File: src/rtl/usb4_tick_gen.sv
// usb4_tick_gen
// N-channel fractional clock-enable generator on local_clk. Each channel runs
// an ACC_W-bit phase accumulator; the carry out of acc+inc is registered as a
// one-cycle tick strobe (average rate = f_clk * inc / 2^ACC_W). Channel 0 is
// the sideband reference: a small sequencer holds rst_out low until RST_HOLD
// channel-0 ticks have been seen after rst deasserts.
//
// Optional feature macro: USB4_TICK_ALIGN_EN
//   defined     : align_req clears every accumulator and tick on that edge so
//                 integer-ratio channels restart coherent.
//   not defined : align_req is accepted but ignored.
module usb4_tick_gen #(
  parameter int NUM_CH   = 4,
  parameter int ACC_W    = 32,
  parameter int RST_HOLD = 3
) (
  input  logic                    local_clk,
  input  logic                    rst,
  input  logic [NUM_CH-1:0]       ch_en,
  input  logic [NUM_CH*ACC_W-1:0] cfg_inc,
  input  logic [NUM_CH-1:0]       cfg_load,
  input  logic                    align_req,
  output logic [NUM_CH-1:0]       tick,
  output logic                    rst_out,
  output logic                    seq_busy
);

  typedef enum logic [1:0] {
    ST_RESET = 2'd0,
    ST_COUNT = 2'd1,
    ST_RUN   = 2'd2
  } seq_state_t;

  localparam logic [7:0] HOLD = 8'(RST_HOLD);

  logic [ACC_W-1:0] acc [NUM_CH];
  logic [ACC_W-1:0] inc [NUM_CH];
  logic [ACC_W:0]   sum [NUM_CH];
  logic             align_hit;
  seq_state_t       seq_state;
  logic [7:0]       hold_cnt;

`ifdef USB4_TICK_ALIGN_EN
  assign align_hit = align_req;
`else
  // Port kept for a stable interface; alignment is compiled out.
  logic unused_align;
  assign unused_align = align_req;
  assign align_hit    = 1'b0;
`endif

  // Per-channel sum with carry; the carry bit becomes the tick strobe.
  always_comb begin
    for (int i = 0; i < NUM_CH; i++) begin
      sum[i] = {1'b0, acc[i]} + {1'b0, inc[i]};
    end
  end

  // Accumulators, active increments and registered tick strobes. The sum
  // always uses the increment held before this edge, so a cfg_load only
  // affects accumulation from the following edge on.
  always_ff @(posedge local_clk) begin
    if (!rst) begin
      for (int i = 0; i < NUM_CH; i++) begin
        acc[i] <= '0;
        inc[i] <= '0;
      end
      tick <= '0;
    end else begin
      for (int i = 0; i < NUM_CH; i++) begin
        if (align_hit || !ch_en[i]) begin
          acc[i]  <= '0;
          tick[i] <= 1'b0;
        end else begin
          acc[i]  <= sum[i][ACC_W-1:0];
          tick[i] <= sum[i][ACC_W];
        end
        if (cfg_load[i]) begin
          inc[i] <= cfg_inc[i*ACC_W +: ACC_W];
        end
      end
    end
  end

  // Reset sequencer: counts registered channel-0 ticks after rst releases and
  // raises rst_out on the edge that observes the RST_HOLD-th one.
  always_ff @(posedge local_clk) begin
    if (!rst) begin
      seq_state <= ST_RESET;
      hold_cnt  <= '0;
      rst_out   <= 1'b0;
      seq_busy  <= 1'b0;
    end else begin
      case (seq_state)
        ST_RESET: begin
          seq_state <= ST_COUNT;
          hold_cnt  <= '0;
          rst_out   <= 1'b0;
          seq_busy  <= 1'b1;
        end
        ST_COUNT: begin
          if (tick[0]) begin
            hold_cnt <= hold_cnt + 8'd1;
            if (hold_cnt + 8'd1 == HOLD) begin
              seq_state <= ST_RUN;
              rst_out   <= 1'b1;
              seq_busy  <= 1'b0;
            end
          end
        end
        ST_RUN: begin
          rst_out  <= 1'b1;
          seq_busy <= 1'b0;
        end
        default: begin
          seq_state <= ST_RESET;
          hold_cnt  <= '0;
          rst_out   <= 1'b0;
          seq_busy  <= 1'b0;
        end
      endcase
    end
  end

endmodule
File: config.mk
export PLATFORM = asap7
export DESIGN_NAME = usb4_tick_gen
export DESIGN_NICKNAME = d
export VERILOG_FILES = /design/src/rtl/usb4_tick_gen.sv
export SDC_FILE = /design/constraint.sdc
export NUM_CORES = 1
export LEC_CHECK = 0
export BUFFER_PORTS_ARGS = -buffer_cell BUFx2_ASAP7_75t_R
export CORE_ASPECT_RATIO = 0.8
export CORE_MARGIN = 1.5
export CORE_UTILIZATION = 56
export CORNER = TC
export CTS_BUF_LIST = BUFx4_ASAP7_75t_R BUFx8_ASAP7_75t_R BUFx16f_ASAP7_75t_R
export CTS_CLUSTER_DIAMETER = 5
export CTS_CLUSTER_SIZE = 28
export DETAILED_ROUTE_END_ITERATION = 7
export PLACE_DENSITY = 0.8
export SLEW_MARGIN = 30
export SYNTH_ARGS = -nofsm -noshare
export SYNTH_HDL_FRONTEND = slang
export SYNTH_SLANG_ARGS = --single-unit
File: constraint.sdc
# times in ps, capacitances in fF
create_clock -name local_clk -period 345 [get_ports local_clk]
set_input_delay 86.25 -clock local_clk [delete_from_list [all_inputs] [get_ports local_clk]]
set_output_delay 86.25 -clock local_clk [all_outputs]
set_load 5 [all_outputs]
File: asap7_excerpts/config.mk
# From asap7/config.mk (excerpt)
# The design's config.mk overrides what is set with ?=.
export DONT_USE_CELLS          = *x1p*_ASAP7* *xp*_ASAP7*
export DONT_USE_CELLS          += SDF* ICG*
export IO_PLACER_H             ?= M4
export IO_PLACER_V             ?= M5
export MIN_ROUTING_LAYER       ?= M2
export MIN_CLK_ROUTING_LAYER   ?= M4
export MAX_ROUTING_LAYER       ?= M7
File: asap7_excerpts/tech.lef
# From asap7/lef/asap7_tech_1x_201209.lef (excerpt)
LAYER M2
  TYPE ROUTING ;
  DIRECTION HORIZONTAL ;
  WIDTH 0.018 ;
  PITCH 0.045 0.036 ;
END M2
LAYER M3
  TYPE ROUTING ;
  DIRECTION VERTICAL ;
  PITCH 0.036 ;
  WIDTH 0.018 ;
END M3
LAYER M4
  TYPE ROUTING ;
  DIRECTION HORIZONTAL ;
  PITCH 0.048 ;
  WIDTH 0.024 ;
END M4
LAYER M5
  TYPE ROUTING ;
  DIRECTION VERTICAL ;
  PITCH 0.048 ;
  WIDTH 0.024 ;
END M5
LAYER M6
  TYPE ROUTING ;
  DIRECTION HORIZONTAL ;
  PITCH 0.064 ;
  WIDTH 0.032 ;
END M6
LAYER M7
  TYPE ROUTING ;
  DIRECTION VERTICAL ;
  PITCH 0.064 ;
  WIDTH 0.032 ;
  TYPE ROUTING ;
  DIRECTION VERTICAL ;
END M7
# From asap7/lef/asap7sc7p5t_28_R_1x_220121a.lef (excerpt)
SITE asap7sc7p5t
  CLASS CORE ;
  SIZE 0.054 BY 0.270 ;
END asap7sc7p5t
File: asap7_excerpts/setRC.tcl
# From asap7/setRC.tcl (excerpt)
# kohm/um and fF/um, for estimates until the routed wires are extracted.
set_layer_rc -layer M2 -resistance 4.62311E-02 -capacitance 1.84542E-01
set_layer_rc -layer M3 -resistance 3.63251E-02 -capacitance 1.53955E-01
set_layer_rc -layer M4 -resistance 2.03083E-02 -capacitance 1.89434E-01
set_layer_rc -layer M5 -resistance 1.93005E-02 -capacitance 1.71593E-01
set_layer_rc -layer M6 -resistance 1.18619E-02 -capacitance 1.76146E-01
set_layer_rc -layer M7 -resistance 1.25311E-02 -capacitance 1.47030E-01
set_wire_rc -signal -resistance 3.23151E-02 -capacitance 1.73323E-01
set_wire_rc -clock -resistance 5.13971E-02 -capacitance 1.44549E-01
File: asap7_excerpts/cells.lib
/* An excerpt, not the whole library; the values are those that the flow read. It holds, for a
   selection of cell families, the type with the most total area after synthesis. It also covers
   part of the worst setup path after layout. Some of that path's arcs have their delay table, in
   full. The other tables are samples, cut to their first index points. Units and nominal
   conditions, the same in each file, are given once. Other cells, attributes and tables are
   omitted. */
/* asap7/lib/NLDM/asap7sc7p5t_AO_RVT_TT_nldm_211120.lib.gz */
library (asap7sc7p5t_AO_RVT_TT_nldm_211120) {
  delay_model : table_lookup;
  capacitive_load_unit (1,ff);
  leakage_power_unit : "1pW";
  time_unit : "1ps";
  voltage_unit : "1V";
  input_threshold_pct_fall : 50;
  input_threshold_pct_rise : 50;
  nom_temperature : 25;
  nom_voltage : 0.7;
  output_threshold_pct_fall : 50;
  output_threshold_pct_rise : 50;
  slew_lower_threshold_pct_fall : 10;
  slew_lower_threshold_pct_rise : 10;
  slew_upper_threshold_pct_fall : 90;
  slew_upper_threshold_pct_rise : 90;
  operating_conditions (PVT_0P7V_25C) {
    process : 1;
    temperature : 25;
    voltage : 0.7;
  }
  lu_table_template (delay_template_7x7_x1) {
    variable_1 : input_net_transition;
    variable_2 : total_output_net_capacitance;
  }
  cell (AOI21x1_ASAP7_75t_R) {
    area : 0.11664;
    pin (Y) {
      direction : output;
      function : "(!A1 * !B) + (!A2 * !B)";
      timing () {
        related_pin : "A2";
        timing_sense : negative_unate;
        timing_type : combinational;
        cell_rise (delay_template_7x7_x1) {
          index_1 ("5, 10, 20, 40, 80, 160, 320");
          index_2 ("0.36, 0.72, 1.44, 2.88, 5.76, 11.52, 23.04");
          values ( \
            "8.81627, 10.2534, 13.0825, 18.6841, 29.846, 52.1161, 96.6249", \
            "10.205, 11.6247, 14.4887, 20.0967, 31.2791, 53.5571, 98.0454", \
            "12.4691, 14.1163, 17.1697, 22.8172, 33.9947, 56.2696, 100.784", \
            "15.6743, 17.6764, 21.3561, 27.8388, 39.3208, 61.6117, 106.311", \
            "20.0445, 22.7222, 27.3163, 35.4464, 48.9634, 72.4076, 117.14", \
            "26.1347, 29.6034, 35.6474, 46.218, 63.007, 91.2883, 138.723", \
            "35.3782, 39.8761, 47.9934, 61.3944, 83.2175, 118.549, 175.997" \
          );
        }
      }
    }
    pin (A1) {
      direction : input;
      capacitance : 1.11252;
      rise_capacitance : 1.09883;
      fall_capacitance : 1.11252;
    }
    pin (A2) {
      direction : input;
      capacitance : 0.963289;
      rise_capacitance : 0.963289;
      fall_capacitance : 0.962465;
    }
    pin (B) {
      direction : input;
      capacitance : 1.13437;
      rise_capacitance : 1.13437;
      fall_capacitance : 1.1324;
    }
  }
}
/* asap7/lib/NLDM/asap7sc7p5t_SEQ_RVT_TT_nldm_220123.lib */
library (asap7sc7p5t_SEQ_RVT_TT_nldm_220123) {
  power_lut_template (passive_power_template_7x1) {
    variable_1 : input_transition_time;
  }
  cell (DFFHQNx1_ASAP7_75t_R) {
    area : 0.2916;
    leakage_power () {
      value : 229.737;
    }
    pin (QN) {
      direction : output;
      function : "IQN";
    }
    pin (CLK) {
      direction : input;
      capacitance : 0.474736;
      rise_capacitance : 0.474467;
      fall_capacitance : 0.474736;
      internal_power () {
        when : "(!D * !QN)";
        fall_power (passive_power_template_7x1) {
          index_1 ("5, 10");
          values ( \
            "0.573837, 0.570405" \
          );
        }
      }
    }
    pin (D) {
      direction : input;
      capacitance : 0.558822;
      rise_capacitance : 0.558822;
      fall_capacitance : 0.555706;
    }
    ff (IQN,IQNN) {
      clocked_on : "CLK";
      next_state : "!D";
    }
  }
}
/* asap7/lib/NLDM/asap7sc7p5t_SIMPLE_RVT_TT_nldm_211120.lib.gz */
library (asap7sc7p5t_SIMPLE_RVT_TT_nldm_211120) {
  lu_table_template (delay_template_7x7_x1) {
    variable_1 : input_net_transition;
    variable_2 : total_output_net_capacitance;
  }
  cell (NAND2x1_ASAP7_75t_R) {
    area : 0.08748;
    leakage_power () {
      value : 91.2355;
    }
    pin (Y) {
      direction : output;
      function : "(!A) + (!B)";
    }
    pin (A) {
      direction : input;
      capacitance : 0.990183;
      rise_capacitance : 0.990183;
      fall_capacitance : 0.953971;
    }
    pin (B) {
      direction : input;
      capacitance : 0.990331;
      rise_capacitance : 0.988843;
      fall_capacitance : 0.990331;
    }
  }
  cell (OR3x1_ASAP7_75t_R) {
    area : 0.08748;
    pin (Y) {
      direction : output;
      function : "(A) + (B) + (C)";
      timing () {
        related_pin : "C";
        timing_sense : positive_unate;
        timing_type : combinational;
        cell_fall (delay_template_7x7_x1) {
          index_1 ("5, 10, 20, 40, 80, 160, 320");
          index_2 ("0.72, 1.44, 2.88, 5.76, 11.52, 23.04, 46.08");
          values ( \
            "27.9606, 31.5357, 37.4773, 47.77, 66.8839, 104.335, 178.991", \
            "29.074, 32.6708, 38.621, 48.8835, 68.0187, 105.477, 180.134", \
            "31.1625, 34.7543, 40.6799, 50.9759, 70.111, 107.56, 182.219", \
            "34.8504, 38.4776, 44.4442, 54.7112, 73.8859, 111.315, 185.969", \
            "40.131, 43.9123, 50.0861, 60.5315, 79.814, 117.305, 191.944", \
            "47.9471, 51.9898, 58.5046, 69.3361, 88.8213, 126.511, 201.259", \
            "60.1479, 64.6324, 71.6151, 82.9485, 102.859, 140.383, 215.225" \
          );
        }
      }
    }
    pin (A) {
      direction : input;
      capacitance : 0.591509;
      rise_capacitance : 0.591509;
      fall_capacitance : 0.589412;
    }
    pin (B) {
      direction : input;
      capacitance : 0.553062;
      rise_capacitance : 0.541743;
      fall_capacitance : 0.553062;
    }
    pin (C) {
      direction : input;
      capacitance : 0.553348;
      rise_capacitance : 0.540973;
      fall_capacitance : 0.553348;
    }
  }
  cell (XOR2x2_ASAP7_75t_R) {
    area : 0.16038;
    leakage_power () {
      value : 239.295;
    }
    pin (Y) {
      direction : output;
      function : "(A * !B) + (!A * B)";
    }
    pin (A) {
      direction : input;
      capacitance : 0.920837;
      rise_capacitance : 0.839147;
      fall_capacitance : 0.920837;
    }
    pin (B) {
      direction : input;
      capacitance : 0.972031;
      rise_capacitance : 0.972031;
      fall_capacitance : 0.964337;
    }
  }
}
* Word level (Yosys, flattened, before mapping) *
Memories as Yosys holds them, arrays and structs flattened.
Cells that the tools add are included.

word-level totals
  register bits after elaboration = 16
  memory bits (writable) = 256
  input port bits = 139
  output and inout bits = 6
  word-level logic and storage cells = 101
  memories = 2

memory list
  name  words  bits a word  rd ports  clocked after memory_dff  wr ports  line  source
  acc   4      32           4         0                         4         36    logic [ACC_W-1:0] acc [NUM_CH];
  inc   4      32           4         0                         4         37    logic [ACC_W-1:0] inc [NUM_CH];

cells by class
  $add $sub $neg = 5
  equal/unequal tests = 5
  mux-type cells = 60
  bitwise gates (word level) = 13
  reductions and logical operators = 8

operators by type and width
  kind                 count
  $mux 32              12
  $add 32x32->33       4
  $mux 1               41
  $pmux 8 s2           1
  $or 1x1->1           12
  $reduce_and 2->1     6
  $add 8x1->8 const B  1
  $eq 8x2->1 const B   1
  $mux 8               1
  $pmux 2 s3           1
  $mux 2               2
  $ne 2x2->1 const B   2
  $pmux 1 s2           2
  $reduce_and 3->1     1
  $eq 2x1->1 const B   1
  $eq 2x2->1 const B   1
  $logic_not 2->1      1
  $not 1->1            1

* Longest topological paths before layout *
  depth after elaboration = 5
  depth in mapped cells = 9

* Worst setup path before layout *
OpenSTA, ideal clock, no wires.

  path type = reg-to-reg
  from = memory inc[0][0]
  to = memory acc[0][26]
  setup time = 17.8 ps
  data arrival time = 329.1 ps
  required time = 327.2 ps
  path slack = -1.9 ps
  cell stages (with the launch flop) = 10
  buffers on the path = 0
  cells stage by stage = DFFHQNx1 > NOR2x1 > FAx1 > MAJx2 > MAJx2 > OA211x2 > OA21x2 > OR5x1 > AOI21x1 > OA21x2

RTL lines
  item             line
  start, declared  37
  end, declared    36

* The excerpt's cells in the synthesized netlist *
instances and area
  library cell      count  area of all instances (um2)
  DFFHQNx1          272    79.315
  NAND2x1           249    21.783
  XOR2x2            127    20.368
  AOI21x1           38     4.432
  OR3x1             33     2.887
  other types (36)  1330   144.940
  total             2049   273.725

* Slew, load and delay along the final worst setup path *
Extracted parasitics: loads include the wires, and delays are computed at the effective capacitance, not at the whole load.

launch
  path type = reg-to-reg
  clock arrival at the launching flip-flop = 92.7 ps

arc by arc
  library cell  timing arc  edge in and out  input wire delay (ps)  input transition (ps)  load capacitance (fF)  cell delay (ps)
  DFFHQNx1      CLK to QN   rise to rise     0.0                    13.1                   3.21                   63.9
  INVx2         A to Y      rise to fall     0.2                    40.5                   1.99                   14.4
  FAx1          A to CON    fall to rise     0.1                    16.3                   1.73                   30.9
  MAJx2         C to Y      rise to rise     0.1                    49.2                   1.15                   31.8
  MAJx2         C to Y      rise to rise     0.1                    12.6                   3.78                   30.6
  OA211x2       A1 to Y     rise to rise     0.4                    23.8                   3.36                   36.7
  NOR3x1        A to Y      rise to fall     0.5                    23.0                   2.16                   19.4
  OA211x2       A1 to Y     fall to fall     0.2                    25.1                   2.81                   40.1
  OR3x1         C to Y      fall to fall     0.3                    20.3                   1.44                   34.7
  AOI21x1       A2 to Y     fall to rise     0.2                    17.1                   0.95                   14.3

end of the path
  data arrival time = 411.8 ps
  required time = 417.9 ps
  path slack = 6.1 ps

==> flow_summary.json <==
{
  "status": "finished clean",
  "netlist_area_um2": 273.7,
  "rsz0062_at_grt": "true",
  "synth_top_area_cell": "DFFHQNx1",
  "fin_crit_sh": 0.9824,
  "drv_slew": 0,
  "ios": 145,
  "p_per_area_mw_per_mm2": 9410,
  "worstMarginPinSlew_ps": 146.3,
  "num_vias": 19410,
  "drtAntennaViolNets": 0,
  "p_clk_frac": 0.445,
  "crit_path_top_delay_cell": "DFFHQNx1",
  "clock.fmax_ghz": 2.950,
  "setup-tns-final_ps": 0,
  "place_ws_ps": -3.083,
  "antenna_cells": 0,
  "slowest_delay_ps": 64,
  "cts.path.max_buffers": 3,
  "cp_max_fo": 4,
  "min_path_type": "primary input to flop",
  "timing.slew.headroom": 0.5428,
  "globalplace.congestion": 0.5814,
  "synth_nets": 2192,
  "drive_gt1_frac": 0.5379,
  "grt_pass1_wl_um": 8599,
  "cts_buffers": 36,
  "synth_seq_cells": 272,
  "clk_latency_ps": 92,
  "place_hpwl_um": 4122,
  "yosys-top-cells-area": "DFFHQNx1, NAND2x1, XOR2x2",
  "initial_utilization": 0.5706,
  "hold_viol": 0,
  "worstSetupPathType": "flop to flop",
  "yosysUniqueCellTypes": 41,
  "setup_viol": 0,
  "switching_share": 0.2740,
  "syn_inst": 2049,
  "core_area_um2": 479.7,
  "irDropWorstVdd_mv": 3.518,
  "syn_area_per_cell_um2": 0.1336,
  "period_minus_slack_ps": 338.9,
  "p_sw_uw": 797.0,
  "synthArstFlopShare": 0,
  "endpoint_kind": "flop",
  "cts.sinks": 272,
  "nets": 2416,
  "htree_levels": 2,
  "leakage_nw": 296.2,
  "cap_violations": 0,
  "rrSetupSlack_ps": 6,
  "worstPathCellList": "INVx2 -> FAx1 -> MAJx2 -> MAJx2 -> OA211x2 -> NOR3x1 -> OA211x2 -> OR3x1 -> AOI21x1",
  "gr-total-overflow": 0,
  "cp-start-kind": "flop",
  "skew_ps": 9.076,
  "grt_max_degree": 65,
  "intPower_mw": 2.112,
  "clkSlewWorstSetupHoldPaths_ps": 13,
  "cts_tree": "built",
  "synth_top_flop_cell": "DFFHQNx1",
  "seqPwrFrac": 0.371,
  "ys_seq_area_frac": 0.2898,
  "yosys_warnings": 1,
  "die_width_um": 27.72,
  "crit_required_ps": 418,
  "worstPathArrival_ps": 412,
  "die_area_um2": 631.3,
  "cts_root_buf": "BUFx8",
  "drc": 0,
  "layout_commonest_cell": "DFFHQNx1",
  "area_delta_synth_final_pct": 12.94,
  "yosysTopAreaCellShare": 0.2898,
  "grt_pass1_vias": 17970,
  "p_comb_frac": 0.184,
  "final_cell_mix": "DFFHQNx1, NAND2x1, AND2x2, OA211x2, BUFx2",
  "portBuffers": 143,
  "hold_buffers": 0,
  "setup_slack_ps": 6.063,
  "detail_route.wl_per_cell_um": 2.211,
  "grtUsageTotal": 0.1011,
  "drt_iter0_drc": 414,
  "die_h_um": 22.77,
  "dr.pass1.iters": 5,
  "fp-row-count": 72,
  "viasPerCell": 7.949,
  "drt_wl_total_um": 5399
}
## worst max-delay path, delay by kind of cell (launching register included)
family / cells / cell delay, ps
compound gates: 3 / 91
fa+ha+maj: 3 / 93
buf+inv: 1 / 14
flops: 1 / 64
simple gates: 2 / 54
## power groups by stage
stage                     Clock, mW  Sequential (mW)  Combinational, mW
after floorplan                   0             1.10              0.436
after global placement            0             1.10              0.525
after detailed placement          0             1.10              0.529
after CTS                      1.30             1.08              0.532
after global routing           1.34             1.08              0.558
final                          1.29             1.08              0.536
## timing repair
item,in CTS,in global routing
setup endpoints to repair,3,14
pin swaps,4,10
resized for setup,0,3
setup buffers,1,10
## kinds of logic (layout without fill, tap and decap cells)
logic type	count (synthesis)	count (layout)	share of synthesized area
buffers and inverters	119	368	0.02663
adders and majority gates	94	94	0.04613
DFF	272	272	0.2898
xor gates and xnor gates	252	252	0.1493
and+or+nand+nor	763	763	0.2514
AOI/OAI and AO/OA	549	549	0.2368
## registers in the layout, indices dropped and copies added, names as in the netlist
signal	flops
acc	128
hold_cnt	8
inc	128
rst_out	1
seq_busy	1
seq_state	2
tick	4
## layer usage
| layer | global-route usage | wire, um |
|---|---|---|
| M3 | 0.2022 | 2567 |
| M4 | 0.02372 | 490 |
| M2 | 0.2414 | 2162 |
| M6 | 0 | 0 |
| M7 | 0 | 0 |
| M5 | 0.02349 | 177 |
## stage by stage
| step | area, um2 | std cells | power [mW] | utilization | hold slack, ps |
|---|---|---|---|---|---|
| after floorplan | 273.7 | 2049 | 1.534 | - | 65.53 |
| after global placement | 292.5 | 2368 | 1.624 | 0.6097 | 68.19 |
| after detailed placement | 292.5 | 2368 | 1.630 | 0.6097 | 68.60 |
| after CTS | 308.2 | 2432 | 2.917 | 0.6425 | 21.32 |
| after global routing | 309.1 | 2442 | 2.985 | 0.6444 | 19.55 |
| final | 309.1 | 2442 | 2.909 | 0.6444 | 25.84 |
## worst paths after layout
kind                                                from                        to  depth (start not counted)
worst max-delay path             inc[1][1]$_SDFFCE_PN0P_     acc[1][24]$_SDFF_PN0_                          9
worst min-delay path                         cfg_inc[40]   inc[1][8]$_SDFFCE_PN0P_                          2
worst max register to register   inc[1][1]$_SDFFCE_PN0P_     acc[1][24]$_SDFF_PN0_                          9
worst min register to register  hold_cnt[4]$_SDFFE_PN0P_  hold_cnt[4]$_SDFFE_PN0P_                          2
## synth_stat cells, types with 23 or more instances
cell type and instances:
OA211x2 167, OA21x2 93, AND2x2 173, OR2x2 118, XOR2x2 127, OA22x2 28
DFFHQNx1 272, AND4x1 45, INVx1 51, XNOR2x1 26, AOI21x1 38, AND3x1 34
OAI21x1 62, NAND2x1 249, MAJx2 90, BUFx2 61, AO21x1 81, AO221x1 23
OR4x1 47, NOR2x1 47, XNOR2x2 94, OR3x1 33
## layout make-up
cell class	count	area (um2)
Inverter	51	2.318
Clock buffer	46	13.01
Sequential cell	272	79.33
Fill cell	2377	170.6
Timing Repair Buffer	254	20.56
Tap cell	144	4.199
Clock inverter	17	2.610
Multi-Input combinational cell	1658	187.1
No activity file was read; power rests on OpenSTA's default activity.
